**src/rtl/ifu_pkg.sv**
```systemverilog
// Shared types and constants for the instruction fetch controller.
package ifu_pkg;

  typedef enum logic [1:0] {
    ST_IDLE  = 2'd0,
    ST_RUN   = 2'd1,
    ST_HALT  = 2'd2,
    ST_FAULT = 2'd3
  } ifu_state_e;

  localparam logic [31:0] EBREAK_INST = 32'h0010_0073;
  localparam int          IM_AW       = 5;
  localparam int          IM_DEPTH    = 1 << IM_AW;
  localparam int          IFU_N       = 32;

endpackage

```
**src/rtl/ifu_ctrl.sv**
```systemverilog
// Fetch controller: walks a word-addressed instruction memory and presents
// one instruction at a time through a valid/ready output register.
module ifu_ctrl
  import ifu_pkg::*;
#(
  parameter int N  = IFU_N,
  parameter int AW = IM_AW
) (
  input  logic          clk,
  input  logic          rst_n,
  input  logic          start,
  input  logic          redirect_valid,
  input  logic [N-1:0]  redirect_pc,
  output logic [AW-1:0] addressIM,
  input  logic [N-1:0]  inst,
  output logic          out_valid,
  input  logic          out_ready,
  output logic [N-1:0]  out_inst,
  output logic [N-1:0]  out_pc,
  output logic [1:0]    state_o,
  output logic          fault,
  output logic [15:0]   fetch_cnt
);

  ifu_state_e  state_q, state_d;
  logic [N-1:0] pc_q, pc_d;
  logic         out_valid_q, out_valid_d;
  logic [N-1:0] out_inst_q, out_inst_d;
  logic [N-1:0] out_pc_q, out_pc_d;
  logic [15:0]  fetch_cnt_q, fetch_cnt_d;

  logic handshake;
  logic can_load;
  logic pc_out_of_range;
  logic redirect_misaligned;

  assign handshake           = out_valid_q && out_ready;
  assign can_load            = !out_valid_q || handshake;
  assign pc_out_of_range     = (pc_q >> (AW + 2)) != '0;
  assign redirect_misaligned = redirect_pc[1:0] != 2'b00;

  always_comb begin
    // NOTE: every next-state signal takes its hold value first so no path
    // through the case below can leave one unassigned and infer a latch.
    state_d     = state_q;
    pc_d        = pc_q;
    out_valid_d = out_valid_q;
    out_inst_d  = out_inst_q;
    out_pc_d    = out_pc_q;
    fetch_cnt_d = fetch_cnt_q;

    if (state_q == ST_FAULT) begin
      out_valid_d = 1'b0;
    end else if (redirect_valid) begin
      // A redirect flushes the output register; a coincident handshake is
      // treated as accepted, so nothing is lost by dropping out_valid.
      out_valid_d = 1'b0;
      if (redirect_misaligned) state_d = ST_FAULT;
      else                     pc_d    = redirect_pc;
    end else if (state_q == ST_RUN) begin
      if (can_load) begin
        if (pc_out_of_range) begin
          state_d     = ST_FAULT;
          out_valid_d = 1'b0;
        end else begin
          out_inst_d  = inst;
          out_pc_d    = pc_q;
          out_valid_d = 1'b1;
          pc_d        = pc_q + N'(4);
          if (fetch_cnt_q != 16'hFFFF) fetch_cnt_d = fetch_cnt_q + 16'd1;
          if (inst == N'(EBREAK_INST)) state_d = ST_HALT;
        end
      end
    end else begin
      // IDLE/HALT: no loads, but a pending instruction still drains.
      if (handshake) out_valid_d = 1'b0;
      if (start)     state_d     = ST_RUN;
    end
  end

  // NOTE: sequential state uses non-blocking assignments so every register
  // samples the values from before the edge, independent of statement order.
  always_ff @(posedge clk or negedge rst_n) begin
    if (!rst_n) begin
      state_q     <= ST_IDLE;
      pc_q        <= '0;
      out_valid_q <= 1'b0;
      out_inst_q  <= '0;
      out_pc_q    <= '0;
      fetch_cnt_q <= '0;
    end else begin
      state_q     <= state_d;
      pc_q        <= pc_d;
      out_valid_q <= out_valid_d;
      out_inst_q  <= out_inst_d;
      out_pc_q    <= out_pc_d;
      fetch_cnt_q <= fetch_cnt_d;
    end
  end

  assign addressIM = pc_q[AW+1:2];
  assign out_valid = out_valid_q;
  assign out_inst  = out_inst_q;
  assign out_pc    = out_pc_q;
  assign state_o   = state_q;
  assign fault     = (state_q == ST_FAULT);
  assign fetch_cnt = fetch_cnt_q;

endmodule

```
**config.mk**
```make
export PLATFORM = ihp-sg13g2
export DESIGN_NAME = ifu_ctrl
export DESIGN_NICKNAME = d
export VERILOG_FILES = /design/src/rtl/ifu_pkg.sv /design/src/rtl/ifu_ctrl.sv
export SDC_FILE = /design/constraint.sdc
export NUM_CORES = 1
export LEC_CHECK = 0
export ABC_AREA = 1
export BUFFER_PORTS_ARGS = -buffer_cell sg13g2_buf_2
export CAP_MARGIN = 5
export CELL_PAD_IN_SITES_DETAIL_PLACEMENT = 0
export CELL_PAD_IN_SITES_GLOBAL_PLACEMENT = 1
export CORE_AREA = 18 18 163 166
export CTS_CLUSTER_SIZE = 6
export DETAILED_ROUTE_END_ITERATION = 10
export DIE_AREA = 0 0 181 184
export PLACE_DENSITY_LB_ADDON = 0.12
export SYNTH_ARGS = -nofsm -noshare
export SYNTH_HDL_FRONTEND = slang
export SYNTH_SLANG_ARGS = --single-unit
```
**constraint.sdc**
```tcl
create_clock -name clk -period 3.57 [get_ports clk]
set_input_delay 0.357 -clock clk [delete_from_list [all_inputs] [get_ports clk]]
set_output_delay 0.357 -clock clk [all_outputs]
set_load 0.005 [all_outputs]
```
==> out/summary.txt, run 1 <==
Synthesized Nets -> 559
Worst slew pin tran -> 357 ps
Chip height -> 184 um
Fin area -> 0.0120 mm^2
Via count -> 3,904
Post_cts resized -> 0
Post-synth top area cell -> dfrbpq_1
Flop pwr share -> 0.498
Worst Path Arrival -> 2280 ps
1st-iter DRT viols -> 143
Quantity of I/O buffers inserted on ports -> 157
Core Box Area -> 0.0208 mm^2
Starting Density -> 0.434
Final Max Slew Viols -> 0
Top-count cell post-synth -> dfrbpq_1
Final min period -> 2040 ps
CP max FO -> 8
Worst hold margin -> 175 ps
Clk buf depth -> 3
Number of nets in the layout -> 785
Syn Area/Cell -> 18.4 um^2
Cell count of the worst hold path -> 3
Remaining Overflow, GRT -> 0
Sequential cell area fraction in the yosys report -> 0.626
Worst slew margin -> 0.858
Synth Cell Area -> 0.00900 mm^2
TNS Setup -> 0 ps
Final setup violation count -> 0
Clk slew on worst S/H paths -> 20 ps
Postcts setup bufs -> 0
Final HPWL DP -> 15,000 um
Vias in the first global route -> 4,346
DRT Wirelength -> 19,000 um
Area grow syn2layout -> 33.8%
First-pass GRT wire length -> 29,300 um
Worst setup path class -> reg -> reg
H-tree lvl count -> 5
Max-fanout violation count -> 1
Total Routing Usage GR -> 0.0777
Die footprint -> 0.0333 mm^2
Routed WL per cell -> 26.1 um
Antenna Nets Post-Route -> 0
Logic pwr share -> 0.109
Diodes inserted -> 0
Final Hold Vio Count -> 0
Worst-Skew Late Latency -> 360 ps
Synth cell count leaders -> dfrbpq_1 (115), nand2_1 (66), inv_1 (56), nor2_1 (45), nor2b_1 (30)
CTS sink count -> 115
CTS buffer count -> 49
Width of the chip -> 181 um
Final period util -> 0.572
Startpoint types -> flip-flop
HP Class -> in -> reg
Register Area -> 0.00563 mm^2
Fmax -> 490 MHz
Multi-input combinational cell area -> 0.00277 mm^2
Initial antenna violation count -> 0
Max cap viols -> 0
FILL cells -> 1,133
Number of top-level pins -> 158
Post-synthesis instance total -> 490
Vias per cell -> 5.37
Sw Share -> 0.191
Total power -> 4.72 mW
Max IR drop VDD -> 4.08 mV
Outcome -> finished, violations left
Sw Pwr -> 0.901 mW
Pwr dens -> 392 mW/mm^2
Ys flop type -> dfrbpq_1
Clk root buf -> buf_8
Yosys reg bits -> 115
Synthesis Warnings -> 1
Failing checks -> max-fanout violations
CTS tree -> built
Remaining DRCs -> 0
Synth top area share -> 0.626
Fin Clk Skew -> 7.68 ps
Drt pass-1 iters -> 4
Pin count of the biggest net entering global routing -> 17
Worst EP required -> 3810 ps
Final Wtd Congestion -> 0.538
RSZ-0062 raised after global routing -> false
Share of layout cells above drive strength 1 -> 0.294
P_leak -> 627 nW
CTS Hold Bufs -> 0
Power Internal -> 3.82 mW
Reg2Reg Depth -> 10
Synth unique cells -> 26
Clk pwr share -> 0.393
Area contributors post-synth -> dfrbpq_1 (63%), nand2_1 (5.3%), mux2_1 (4.4%)
# Taps -> 0
Placed Area -> 0.0105 mm^2
Cell row count -> 38
Final Core Density -> 0.580
Worst setup EP type -> flip-flop
## cell usage in the layout, fill, tap and decap left out
cell type and instances:
nand4_1 12, nor2_2 2, nor3_2 2, a21oi_1 23
nor3_1 12, dfrbpq_1 115, buf_1 44, mux2_1 22
nor2b_1 30, buf_8 33, xor2_1 2, nand3_1 21
buf_16 16, nor4_1 9, or2_1 1, a22oi_1 1
nand2_2 3, nand2_1 66, inv_2 1, nand3b_1 1
o21ai_1 28, xnor2_1 9, inv_1 69, nor2_1 45
buf_2 157, nand2b_1 3
## sequential cells by signal, summed over array words and instances (netlist names)
| signal | flops |
|---|---|
| out_inst | 32 |
| out_pc | 32 |
| pc_q | 32 |
| fetch_cnt | 16 |
| state_o | 2 |
| out_valid | 1 |
## routing by layer
metal   up-vias  GRT usage  wire length, um
Metal2     1759      0.189            10100
Metal3        7      0.129             8830
Metal1     2138          -                -
Metal4        0          0               31
Metal5        -          0                0
## power by group through the flow
| stage | Sequential, mW | Clock, mW | Combinational [mW] |
|---|---|---|---|
| 6_report | 2.35 | 1.85 | 0.515 |
| 5_1_grt | 2.38 | 1.94 | 0.582 |
| 4_1_cts | 2.35 | 1.87 | 0.523 |
| 3_5_place_dp | 2.36 | 0 | 0.520 |
| 3_3_place_gp | 2.37 | 0 | 0.512 |
| 2_1_floorplan | 2.33 | 0 | 0.269 |
## cell type report
class / instances / area share
inverter: 57 / 0.0259
clock buffer: 49 / 0.125
timing repair buffer: 201 / 0.145
multi-input combinational: 292 / 0.230
sequential: 115 / 0.468
clock inverter: 13 / 0.00588
## worst max-delay path, stage by stage, from the launching register on
cell	delay, ps
dfrbpq_1	240
nand2_2	100
nor2_2	120
nand4_1	220
nor3_2	180
nand4_1	290
nor3_2	130
nand3_1	340
nand2_2	180
nand2_1	80
nand2_1	40
## final timing paths
check	start	end	slack, ps
worst max-delay path	fetch_cnt[0]$_DFFE_PN0P_	fetch_cnt[10]$_DFFE_PN0P_	1530
worst min-delay path	redirect_pc[21]	pc_q[21]$_DFFE_PN0P_	180
worst max register to register	fetch_cnt[0]$_DFFE_PN0P_	fetch_cnt[10]$_DFFE_PN0P_	1530
worst min register to register	out_pc[13]$_DFFE_PN0P_	out_pc[13]$_DFFE_PN0P_	270
max in group asynchronous	rst_n	out_inst[17]$_DFFE_PN0P_	2340
min in group asynchronous	rst_n	out_pc[7]$_DFFE_PN0P_	200
## metrics by stage
stage	instances	worst slack [ps]
4_1_cts	727	1480
3_5_place_dp	665	1190
5_1_grt	727	1300
6_report	727	1530
3_3_place_gp	665	1310
2_1_floorplan	490	1910
## logic make-up (layout without fill, tap and decap cells)
group | after synthesis | after routing | synth area share
simple gates | 207 | 207 | 0.194
compound gates | 52 | 52 | 0.0526
buf+inv | 83 | 320 | 0.0655
xor+xnor | 11 | 11 | 0.0177
flops | 115 | 115 | 0.626
mux | 22 | 22 | 0.0444
No activity file was read; power rests on OpenSTA's default activity.
==> run 2, diff against run 1 <==
CORE_AREA = 18 18 168 171   (was 18 18 163 166)
DIE_AREA = 0 0 186 189   (was 0 0 181 184)
clock period = 2 ns   (was 3.57 ns; I/O delays follow)
==> run 2 against run 1 <==
Sequential power rose by 78%. Critical path depth grew 2. Largest cell class unchanged. First-iteration DRC count grew 13%. Fmax rose by 20%. Register-to-register slack lost 1200 ps. Largest power group unchanged. Hold slack lost 160 ps. The run still ends with max-fanout violations unresolved. Critical endpoint is now fetch_cnt[11]$_DFFE_PN0P_.
==> out/summary.txt, run 2 (same netlist as run 1, synthesis figures left out) <==
TNS Setup -> 0 ps (unchanged)
Pwr dens -> 692 mW/mm^2 (+77%)
Clk slew on worst S/H paths -> 20 ps (about the same)
CTS buffer count -> 49 (unchanged)
Clk root buf -> buf_8
Area grow syn2layout -> 35.6%
Worst slew pin tran -> 233 ps (-124 ps)
Fmax -> 588 MHz (+20%)
Number of nets in the layout -> 802 (+2.2%)
Worst Path Arrival -> 1940 ps (-340 ps)
Drt pass-1 iters -> 4 (unchanged)
Vias per cell -> 5.38 (+0.17%)
Final period util -> 0.851 (+0.278)
HP Class -> in -> reg
Critical R2R Launch -> fetch_cnt[0]$_DFFE_PN0P_
FILL cells -> 1,278 (+13%)
Share of layout cells above drive strength 1 -> 0.292 (-0.00269)
Number of top-level pins -> 158 (unchanged)
First-pass GRT wire length -> 29,900 um (+2.1%)
Register Area -> 0.00563 mm^2 (unchanged)
Remaining Overflow, GRT -> 0 (unchanged)
Antenna Nets Post-Route -> 0 (unchanged)
1st-iter DRT viols -> 161 (+13%)
Postcts setup bufs -> 0 (unchanged)
Cell row count -> 40 (+5.3%)
Multi-input combinational cell area -> 0.00277 mm^2 (unchanged)
Final setup violation count -> 0 (unchanged)
CP max FO -> 8 (unchanged)
Width of the chip -> 186 um (+2.8%)
Vias in the first global route -> 4,333 (-0.30%)
Max IR drop VDD -> 9.39 mV (+130%)
Worst-Skew Late Latency -> 360 ps (about the same)
Remaining DRCs -> 0 (unchanged)
Worst setup path class -> reg -> reg
Diodes inserted -> 0 (unchanged)
Outcome -> finished, violations left
R2R setup slack -> 300 ps (-1230 ps)
Failing checks -> max-fanout violations
Fin cells -> 744 (+2.3%)
Reg2Reg Depth -> 12 (+2)
Metal4 WL -> 231 um (+650%)
Via count -> 4,002 (+2.5%)
Fin Clk Skew -> 6.49 ps (-1.19 ps)
Final Core Density -> 0.539 (-0.0413)
Worst setup EP type -> flip-flop
Die footprint -> 0.0352 mm^2 (+5.6%)
# Taps -> 0 (unchanged)
Quantity of I/O buffers inserted on ports -> 157 (unchanged)
Cell count of the worst hold path -> 3 (unchanged)
Reg-to-reg endpoint -> fetch_cnt[11]$_DFFE_PN0P_
Worst slew margin -> 0.907 (+0.0496)
Max-fanout violation count -> 1 (unchanged)
Starting Density -> 0.397 (-0.0362)
Metal2 wire length -> 10,600 um (+4.7%)
Chip height -> 189 um (+2.7%)
Pin count of the biggest net entering global routing -> 17 (unchanged)
Final Hold Vio Count -> 0 (unchanged)
Final Wtd Congestion -> 0.540 (+0.37%)
H-tree lvl count -> 5 (unchanged)
Routed WL per cell -> 26.4 um (+1.1%)
Post-Place Cells -> 679 (+2.1%)
RSZ-0062 raised after global routing -> false
CTS tree -> built
Commonest non-fill, non-tap cell in the layout -> buf_2
Clk buf depth -> 3 (unchanged)
Final Max Slew Viols -> 0 (unchanged)
Startpoint types -> flip-flop
Routed wl Metal3 -> 8820 um (-0.11%)
Worst EP required -> 2240 ps (-1570 ps)
Total Routing Usage GR -> 0.0751 (-0.00253)
Hold EP -> pc_q[11]$_DFFE_PN0P_
Max cap viols -> 0 (unchanged)
Final min period -> 1700 ps (-341 ps)
Hold_sp -> redirect_pc[11]
Core Box Area -> 0.0226 mm^2 (+9.1%)
DRT Wirelength -> 19,700 um (+3.5%)
P_leak -> 735 nW (+17%)
Most frequent cells in the layout -> buf_2 (159), dfrbpq_1 (115), inv_1 (69)
CTS sink count -> 115 (unchanged)
Final HPWL DP -> 15,300 um (+2.0%)
Initial antenna violation count -> 0 (unchanged)
run 2: cell count changes in the layout (fill, tap and decap cells not counted):
cell / change
buf_4: +1
buf_1: +11
dlygate4sd3_1: +3
buf_2: +2
run 2: how the worst max path moves through the flow:
stage                        startpoint                        end  slack [ps]  cells after the start
3_3_place_gp             redirect_valid   fetch_cnt[4]$_DFFE_PN0P_         260                     13
2_1_floorplan  fetch_cnt[0]$_DFFE_PN0P_   fetch_cnt[0]$_DFFE_PN0P_         500                     10
6_report       fetch_cnt[0]$_DFFE_PN0P_  fetch_cnt[11]$_DFFE_PN0P_         300                     12
3_5_place_dp             redirect_valid   out_inst[25]$_DFFE_PN0P_         120                     11
4_1_cts            pc_q[28]$_DFFE_PN0P_   out_inst[25]$_DFFE_PN0P_         240                      8
5_1_grt            pc_q[28]$_DFFE_PN0P_   out_inst[10]$_DFFE_PN0P_          70                     10
run 2: power breakdown:
group          switching, mW  total [mW]  internal, mW
sequential             0.240        4.19          3.95
combinational          0.454       0.939         0.485
clock                  0.928        3.31          2.38
run 2: worst max-delay path: stages, from the launching register on:
cell	delay, ps
dfrbpq_1	240
nand2_2	110
nor2_2	110
nand4_1	160
nor3_2	110
nand4_1	120
buf_1	140
nor2_2	80
nand3_1	220
buf_4	160
nand3_1	40
nand2_1	50
nand2_1	40
run 2: area by class of cell:
cell class | instances | area share
clock inverter | 13 | 0.00580
clock buffer | 49 | 0.123
sequential | 115 | 0.462
timing repair buffer | 218 | 0.156
inverter | 57 | 0.0256
multi-input combinational | 292 | 0.227
run 2: per-stage QoR:
step | area [um^2] | hold WS (ps) | setup slack (ps) | power (mW)
2_1_floorplan | 9000 | 253 | 498 | 4.63
3_3_place_gp | 10600 | 265 | 257 | 5.15
3_5_place_dp | 10600 | 265 | 124 | 5.17
4_1_cts | 12200 | 1.44 | 235 | 8.50
5_1_grt | 12200 | 3.71 | 65.7 | 8.78
6_report | 12200 | 19.5 | 299 | 8.44
run 2: timing repair:
| action | CTS | global route |
|---|---|---|
| resized for setup | 0 | 0 |
| hold buffers | 2 | 1 |
| endpoints found under the setup margin | 0 | 0 |
| endpoints found under the hold margin | 2 | 1 |
run 2: routing by layer:
metal	vias up	GRT usage	share of wire
Metal2	1785	0.183	0.54
Metal5	-	0	0
Metal4	0	0	0.012
Metal1	2178	-	-
Metal3	39	0.123	0.45
==> run 3, diff against run 2 <==
ABC_AREA = unset   (was 1)
CORE_AREA = 18 18 166 169   (was 18 18 168 171)
CTS_CLUSTER_SIZE = unset   (was 6)
DIE_AREA = 0 0 184 187   (was 0 0 186 189)
==> run 3 against run 2 <==
The flow still finishes with violations (max-fanout violations). Via count is 4.3% lower. Hold slack about the same. Core utilization increased by 2.1 points. Sequential share of layout area up 0.12 points. Critical path type unchanged. Largest power group unchanged.
==> out/summary.txt, run 3 <==
Share of layout cells above drive strength 1 -> 0.324 (+0.0328)
Fin Clk Skew -> 5.37 ps (-1.12 ps)
Synth cell count leaders -> dfrbpq_1 (115), o21ai_1 (62), and2_1 (36), mux2_1 (35), inv_1 (33)
Via count -> 3,831 (-4.3%)
Max IR drop VDD -> 13.1 mV (+40%)
PnR worst setup slack -> 418 ps (+120 ps)
HP Class -> in -> reg
CP max stage delay -> 380 ps (+140 ps)
Final HPWL DP -> 15,400 um (+0.50%)
Ys flop type -> dfrbpq_1
Starting Density -> 0.414 (+0.0167)
Chip height -> 187 um (-1.1%)
Clk root buf -> buf_8
Final Max Slew Viols -> 0 (unchanged)
H-tree lvl count -> 5 (unchanged)
Number of nets in the layout -> 736 (-8.2%)
Synthesis Warnings -> 1 (unchanged)
Yosys reg bits -> 115 (unchanged)
Outcome -> finished, violations left
Routed WL per cell -> 29.1 um (+9.8%)
Core Box Area -> 0.0217 mm^2 (-4.1%)
1st-iter DRT viols -> 188 (+17%)
Area contributors post-synth -> dfrbpq_1 (63%), mux2_1 (7.1%), o21ai_1 (6.3%)
Drt pass-1 iters -> 4 (unchanged)
Diodes inserted -> 0 (unchanged)
Vias in the first global route -> 4,284 (-1.1%)
Final period util -> 0.791 (-0.0598)
FILL cells -> 1,175 (-8.1%)
Width of the chip -> 184 um (-1.1%)
Sequential cell area fraction in the yosys report -> 0.626 (about the same)
Area grow syn2layout -> 35.3%
First-pass GRT wire length -> 29,500 um (-1.4%)
Final Wtd Congestion -> 0.508 (-6.0%)
Synth top area share -> 0.626 (about the same)
Clk buf depth -> 3 (unchanged)
Final Hold Vio Count -> 0 (unchanged)
Fmax -> 632 MHz (+7.6%)
CP max FO -> 8 (unchanged)
Failing checks -> max-fanout violations
RSZ-0062 raised after global routing -> false
Top-count cell post-synth -> dfrbpq_1
Post-synth top area cell -> dfrbpq_1
Worst setup path class -> reg -> reg
Post-synthesis instance total -> 434 (-11%)
Synth Cell Area -> 0.00900 mm^2 (about the same)
Worst slew pin tran -> 423 ps (+190 ps)
Remaining DRCs -> 0 (unchanged)
# Taps -> 0 (unchanged)
Remaining Overflow, GRT -> 0 (unchanged)
Most frequent cells in the layout -> buf_2 (161), dfrbpq_1 (115), o21ai_1 (62)
R2R setup slack -> 420 ps (+120 ps)
Reg2Reg Depth -> 6 (-6)
Startpoint types -> flip-flop
Final min period -> 1580 ps (-120 ps)
Pre-CTS setup slack -> 288 ps (+163 ps)
Initial antenna violation count -> 0 (unchanged)
Cell count of the worst hold path -> 3 (unchanged)
Pin count of the biggest net entering global routing -> 17 (unchanged)
Worst-Skew Late Latency -> 360 ps (about the same)
Hold_sp -> redirect_pc[24]
CTS tree -> built
Number of top-level pins -> 158 (unchanged)
Pwr dens -> 693 mW/mm^2 (+0.17%)
Die footprint -> 0.0344 mm^2 (-2.1%)
Max-fanout violation count -> 1 (unchanged)
TNS Setup -> 0 ps (unchanged)
Synth unique cells -> 30 (+15%)
Total Routing Usage GR -> 0.0764 (+0.00132)
CTS buffer count -> 49 (unchanged)
Reg-to-reg endpoint -> out_pc[7]$_DFFE_PN0P_
Slowest library cell on the worst path -> nand3_1
Syn Area/Cell -> 20.7 um^2 (+13%)
Worst Path Arrival -> 1820 ps (-120 ps)
Max cap viols -> 0 (unchanged)
Final setup violation count -> 0 (unchanged)
P_leak -> 690 nW (-6.2%)
Vias per cell -> 5.65 (+5.0%)
CTS sink count -> 115 (unchanged)
DRT Wirelength -> 19,700 um (+0.10%)
Critical R2R Launch -> pc_q[24]$_DFFE_PN0P_
Worst setup EP type -> flip-flop
Antenna Nets Post-Route -> 0 (unchanged)
CP cell instances -> nor4_2, and4_1, nand3_1, buf_2, buf_1, and2_1
Quantity of I/O buffers inserted on ports -> 157 (unchanged)
Cell row count -> 39 (-2.5%)
Clk slew on worst S/H paths -> 20 ps (about the same)
Worst EP required -> 2240 ps (about the same)
Post_cts resized -> 0 (unchanged)
Commonest non-fill, non-tap cell in the layout -> buf_2
Synthesized Nets -> 503 (-10%)
Hold EP -> pc_q[24]$_DFFE_PN0P_
Worst slew margin -> 0.831 (-0.0758)
[run 3: cell types whose count changed after synthesis, sizes merged, moves of 12 or more]
cell,previous run,this run
nor2,47,14
and2,0,36
a21oi,23,4
nand3,21,9
mux2,22,35
nand2,69,16
o21ai,28,62
inv,57,33
nor2b,30,7
[run 3: worst max-delay path by stage]
stage	from	to
detailed placement	redirect_valid	out_pc[15]$_DFFE_PN0P_
global placement	redirect_valid	out_pc[13]$_DFFE_PN0P_
CTS	pc_q[15]$_DFFE_PN0P_	out_inst[25]$_DFFE_PN0P_
global route	pc_q[26]$_DFFE_PN0P_	out_pc[7]$_DFFE_PN0P_
floorplan	redirect_valid	pc_q[11]$_DFFE_PN0P_
finish	pc_q[24]$_DFFE_PN0P_	out_pc[7]$_DFFE_PN0P_
[run 3: cell type report]
type / count / area [um^2] / area share
flip-flops and latches: 115 / 5630 / 0.463
multi-input cells: 260 / 2920 / 0.240
repair buffers: 208 / 1860 / 0.153
clock buffers: 49 / 1500 / 0.124
inverters: 33 / 180 / 0.0148
clock inverters: 13 / 70.8 / 0.00582
[run 3: through the flow]
step                instances   util  hold slack (ps)  instance area (um^2)  power (mW)
floorplan                 434      -              254                  9000        4.63
global placement          614  0.486              264                 10600        5.15
detailed placement        614  0.486              264                 10600        5.17
CTS                       676  0.559            0.654                 12100        8.49
global route              678  0.560             4.21                 12200        8.76
finish                    678  0.560             19.4                 12200        8.44
[run 3: logic make-up after synthesis]
logic type,synth area share
buffers and inverters,0.0490
AO/OA/AOI/OAI,0.0797
flip-flops,0.626
AND/OR/NAND/NOR,0.152
XOR/XNOR,0.0226
multiplexers,0.0706
[run 3: routing by layer]
| metal | up-vias | routed length [um] | part of all wire | GRT usage |
|---|---|---|---|---|
| Metal5 | - | 0 | 0 | 0 |
| Metal4 | 0 | 35 | 0.0018 | 0 |
| Metal3 | 12 | 9240 | 0.47 | 0.129 |
| Metal2 | 1741 | 10400 | 0.53 | 0.183 |
| Metal1 | 2078 | - | - | - |
[run 3: timing repair]
item	4_1_cts	5_1_grt
endpoints found under the hold margin	0	2
hold buffers	0	2
setup buffers	0	0
[run 3: power breakdown]
part | total, mW | internal, mW | switching [mW]
logic | 0.998 | 0.497 | 0.501
clock network | 3.29 | 2.38 | 0.909
registers | 4.14 | 3.90 | 0.240
total | 8.44 | 6.78 | 1.65
[run 3: critical path, delay by kind of cell (launching register included)]
family        cells  cell delay (ps)
buf+inv           2              390
flops             1              180
simple gates      4              900
